`src/rtl/sr_cmd_debounce.sv`:
```
// sr_cmd_debounce: sync + debounce two bouncing buttons into exclusive S/R pulses for an SR latch.
// Define SR_SET_PRIORITY_EN to let set win (still flagging conflict) when both requests collide.
module sr_cmd_debounce #(
  parameter int DB_CNT    = 4,
  parameter int PULSE_LEN = 2,
  parameter int GUARD_LEN = 1
) (
  input  logic clk,
  input  logic rst_n,
  input  logic set_btn_raw,
  input  logic rst_btn_raw,
  output logic S,
  output logic R,
  output logic set_lvl,
  output logic rst_lvl,
  output logic conflict,
  output logic busy
);
  typedef enum logic [1:0] {IDLE, SET_PULSE, RST_PULSE, GUARD} state_t;
`ifdef SR_SET_PRIORITY_EN
  localparam bit PRIO = 1'b1;
`else
  localparam bit PRIO = 1'b0;
`endif
  logic [1:0] raw, lvl, req, eff, pend_q;
  logic [7:0] ph_q;
  logic       s_q, r_q, conflict_q, busy_q;
  state_t     state_q;
  assign raw = {rst_btn_raw, set_btn_raw};
  for (genvar c = 0; c < 2; c++) begin : g_ch
    logic        s1_q, s2_q, lvl_q, prev_q, lvl_d;
    logic [15:0] cnt_q, cnt_d;
    // counter restarts on every match and on the flip itself
    always_comb begin
      cnt_d = (s2_q == lvl_q || cnt_q == 16'(DB_CNT - 1)) ? '0 : cnt_q + 16'd1;
      lvl_d = (s2_q != lvl_q && cnt_q == 16'(DB_CNT - 1)) ? ~lvl_q : lvl_q;
    end
    always_ff @(posedge clk or negedge rst_n) begin
      if (!rst_n) begin
        s1_q   <= 1'b0;
        s2_q   <= 1'b0;
        lvl_q  <= 1'b0;
        prev_q <= 1'b0;
        cnt_q  <= '0;
      end else begin
        s1_q   <= raw[c];
        s2_q   <= s1_q;
        lvl_q  <= lvl_d;
        prev_q <= lvl_q;
        cnt_q  <= cnt_d;
      end
    end
    assign lvl[c] = lvl_q;
    assign req[c] = lvl_q & ~prev_q;
  end
  assign eff = req | pend_q;
  always_ff @(posedge clk or negedge rst_n) begin
    if (!rst_n) begin
      state_q    <= IDLE;
      ph_q       <= '0;
      pend_q     <= '0;
      s_q        <= 1'b0;
      r_q        <= 1'b0;
      conflict_q <= 1'b0;
      busy_q     <= 1'b0;
    end else begin
      conflict_q <= 1'b0;
      case (state_q)
        IDLE: begin
          pend_q     <= '0;
          ph_q       <= '0;
          conflict_q <= &eff;
          if (eff[0] && (!eff[1] || PRIO)) begin
            state_q <= SET_PULSE;
            s_q     <= 1'b1;
            busy_q  <= 1'b1;
          end else if (eff[1] && !eff[0]) begin
            state_q <= RST_PULSE;
            r_q     <= 1'b1;
            busy_q  <= 1'b1;
          end
        end
        SET_PULSE, RST_PULSE: begin
          pend_q <= pend_q | req;
          if (ph_q == 8'(PULSE_LEN - 1)) begin
            state_q <= GUARD;
            s_q     <= 1'b0;
            r_q     <= 1'b0;
            ph_q    <= '0;
          end else begin
            ph_q <= ph_q + 8'd1;
          end
        end
        GUARD: begin
          pend_q <= pend_q | req;
          if (ph_q == 8'(GUARD_LEN - 1)) begin
            state_q <= IDLE;
            busy_q  <= 1'b0;
            ph_q    <= '0;
          end else begin
            ph_q <= ph_q + 8'd1;
          end
        end
        default: state_q <= IDLE;
      endcase
    end
  end
  assign S        = s_q;
  assign R        = r_q;
  assign set_lvl  = lvl[0];
  assign rst_lvl  = lvl[1];
  assign conflict = conflict_q;
  assign busy     = busy_q;
endmodule

```
`config.mk`:
```
export PLATFORM = ihp-sg13g2
export DESIGN_NAME = sr_cmd_debounce
export DESIGN_NICKNAME = d
export VERILOG_FILES = /design/src/rtl/sr_cmd_debounce.sv
export SDC_FILE = /design/constraint.sdc
export NUM_CORES = 1
export LEC_CHECK = 0
export BUFFER_PORTS_ARGS = -buffer_cell sg13g2_buf_2
export CORE_MARGIN = 35
export CORE_UTILIZATION = 40
export CTS_CLUSTER_DIAMETER = 60
export DETAILED_ROUTE_END_ITERATION = 10
export GPL_TIMING_DRIVEN = 1
export PLACE_DENSITY = 0.66
export SKIP_CTS_REPAIR_TIMING = 1
export SYNTH_ARGS = -nofsm -noshare
export SYNTH_HDL_FRONTEND = slang
export SYNTH_SLANG_ARGS = --single-unit
export TNS_END_PERCENT = 100
```
`constraint.sdc`:
```
create_clock -name clk -period 1.03 [get_ports clk]
set_input_delay 0.0515 -clock clk [delete_from_list [all_inputs] [get_ports clk]]
set_output_delay 0.0515 -clock clk [all_outputs]
set_load 0.005 [all_outputs]
```
==> flow_summary.json <==
{
  "gp_congestion": 0.4786,
  "hold_path_class": "primary input to asynchronous set/reset pin",
  "worstMarginPinSlew_ps": 255.3,
  "period_share_pct": 101.4,
  "path_class": "register to register",
  "die-area_um2": 32040,
  "worst_r2r_path_depth": 5,
  "cts_tree": "done",
  "syn-num-nets": 263,
  "die_width_um": 179.0,
  "io_buffers": 9,
  "coreArea_um2": 11480,
  "die_height_um": 179.0,
  "drt-initial-drc-count": 122,
  "fin_crit_ps": 1044,
  "whs_ps": 49.83,
  "ant_nets": 0,
  "pin_count": 10,
  "synthDistinctLibCells": 26,
  "antenna_found_initial": 0,
  "multi_input_area_um2": 1972,
  "arrival_ps": 1170,
  "most-common-layout-cells": "dfrbpq_1 (48), buf_1 (39), nor2_1 (35)",
  "leakage_nw": 399.0,
  "fin_ws_ps": -14.47,
  "syn-mean-instance-area_um2": 18.35,
  "ff2ff_setup_slack_ps": -10,
  "synthCells": 259,
  "nWellTaps": 0,
  "start_util_pct": 41.39,
  "grt_pass1_wl_um": 11360,
  "clock_latency_ps": 240,
  "avgRoutedWirePerCell_um": 21.85,
  "cts.sinks": 56,
  "path_clk_slew_ps": 50,
  "report.final.slew_viol_count": 0,
  "setup_viol": 9,
  "grt_max_degree": 9,
  "violations": "negative setup slack",
  "via_per_inst": 5.914,
  "rows": 28,
  "timing.rr.end": "g_ch[0].cnt_q[6]$_DFF_PN0_",
  "overflow": 0,
  "rsz0062_at_grt": "yes",
  "regArea_um2": 2758,
  "final_common_cell": "dfrbpq_1",
  "num-nets-final": 324,
  "netlist_area_um2": 4752,
  "power_per_cell_area_nw_per_um2": 1038,
  "fillCellCount": 673,
  "drv_fanout": 0,
  "htreeDepth": 3,
  "clock_path_buffers": 2,
  "drive_gt1_share_pct": 18.21,
  "place.detailed.hpwl_um": 5052,
  "max-vdd-ir-drop_mv": 6.892,
  "tns_ps": -55.65,
  "status": "finished with violations",
  "dp_cells": 303,
  "grt_usage_pct": 3.053,
  "vias": 1916,
  "n_antenna_cell": 0,
  "r2r_start": "g_ch[0].cnt_q[4]$_DFF_PN0_",
  "first_pass_iters": 4,
  "yosys_register_bits": 56,
  "syn2layout_area_growth_pct": 14.97,
  "layoutNonFillerInstCount": 324,
  "finalClockSkew_ps": 4.332,
  "relSlewSlack_pct": 89.82,
  "seq_area_frac_synth_pct": 57.73,
  "final_core_util_pct": 47.58,
  "clock.fmax_ghz": 0.9574,
  "routed_wl_um": 7078,
  "critPathLaunchType": "register",
  "yosysWarningCount": 1,
  "max-cap-violations": 0,
  "cp_data_required_time_ps": 1150,
  "cts-root-buf": "buf_4",
  "route.detailed.drc": 0,
  "grt_pass1_vias": 1919,
  "cp-end-kind": "register",
  "hold_viol": 0,
  "critPathMaxFanout": 8,
  "cts_buffers": 9
}
## state kept, by name, indices dropped and copies added (netlist names)
name,cells
set_lvl,1
rst_lvl,1
R,1
ph_q,8
busy,1
pend_q,2
g_ch.cnt_q,32
S,1
conflict,1
state_q,2
g_ch.s1_q,2
g_ch.s2_q,2
g_ch.prev_q,2
## worst max-delay path, stage by stage (launching register included)
cell and delay, ps:
dfrbpq_2 190, or4_1 200, or4_1 170, o21ai_1 150, buf_4 170, nor2_1 50
## logic make-up (layout without fill, tap and decap cells)
| family | Yosys count | after routing | synth area share (%) |
|---|---|---|---|
| xor+xnor | 33 | 33 | 10.08 |
| flops | 56 | 56 | 57.73 |
| compound gates | 25 | 25 | 5.230 |
| mux | 2 | 2 | 0.7637 |
| simple gates | 125 | 125 | 23.22 |
| buf+inv | 18 | 83 | 2.978 |
## per-stage QoR
| stage | cell area, um^2 | total power [mW] | worst slack (ps) |
|---|---|---|---|
| after detailed placement | 5098 | 4.789 | -19.51 |
| after floorplan | 4763 | 4.460 | -53.31 |
| after global routing | 5463 | 5.943 | -111.0 |
| after global placement | 5098 | 4.762 | 12.12 |
| after CTS | 5273 | 5.627 | -41.47 |
| final | 5463 | 5.669 | -14.47 |
## cells in the mapped netlist
cell	instances	area [um^2]
nand3b_1	1	12.70
xor2_1	11	159.7
and4_1	1	14.52
or2_1	5	45.36
nand4_1	5	54.43
nor2_1	49	355.6
o21ai_1	11	99.79
buf_1	4	29.03
and3_1	1	12.70
nor3_1	12	108.9
a21oi_1	9	81.65
a21o_1	1	12.70
xnor2_1	22	319.3
nand2_1	15	108.9
a22oi_1	1	10.85
or3_1	6	76.20
buf_8	2	47.17
dfrbpq_1	56	2743
nand3_1	11	99.79
nor4_1	11	119.8
or4_1	4	58.06
and2_1	3	27.22
a221oi_1	3	43.55
mux2_1	2	36.29
inv_1	12	65.32
nand2b_1	1	9.072
## where the power goes
group | internal, mW | switching [mW] | total (mW)
Clock | 0.387 | 0.454 | 0.841
Sequential | 3.49 | 0.190 | 3.68
Combinational | 0.505 | 0.644 | 1.15
## routing by layer
metal / routed length (um) / global-route usage [%] / up-vias
Metal5: 0 / 0 / -
Metal4: 97 / 0.02791 / 0
Metal3: 2981 / 4.935 / 35
Metal2: 3999 / 7.521 / 825
Metal1: - / - / 1056
## how the worst max path moves through the flow
stage	start	slack, ps	endpoint
4_1_cts	g_ch[1].cnt_q[4]$_DFF_PN0_	-40	g_ch[1].cnt_q[8]$_DFF_PN0_
3_5_place_dp	g_ch[1].cnt_q[4]$_DFF_PN0_	-20	g_ch[1].cnt_q[1]$_DFF_PN0_
2_1_floorplan	g_ch[0].cnt_q[5]$_DFF_PN0_	-50	g_ch[0].cnt_q[11]$_DFF_PN0_
6_report	g_ch[0].cnt_q[4]$_DFF_PN0_	-10	g_ch[0].cnt_q[6]$_DFF_PN0_
3_3_place_gp	g_ch[0].cnt_q[4]$_DFF_PN0_	10	g_ch[0].cnt_q[1]$_DFF_PN0_
5_1_grt	g_ch[0].cnt_q[6]$_DFF_PN0_	-110	g_ch[0].cnt_q[12]$_DFF_PN0_
## final cells by class
cell class                 count  area share [%]
clock buffer                  15           3.188
inverter                      12           1.196
multi-input combinational    185           36.10
sequential                    56           50.48
timing repair buffer          56           9.034
Power figures use the tool's default switching activity.
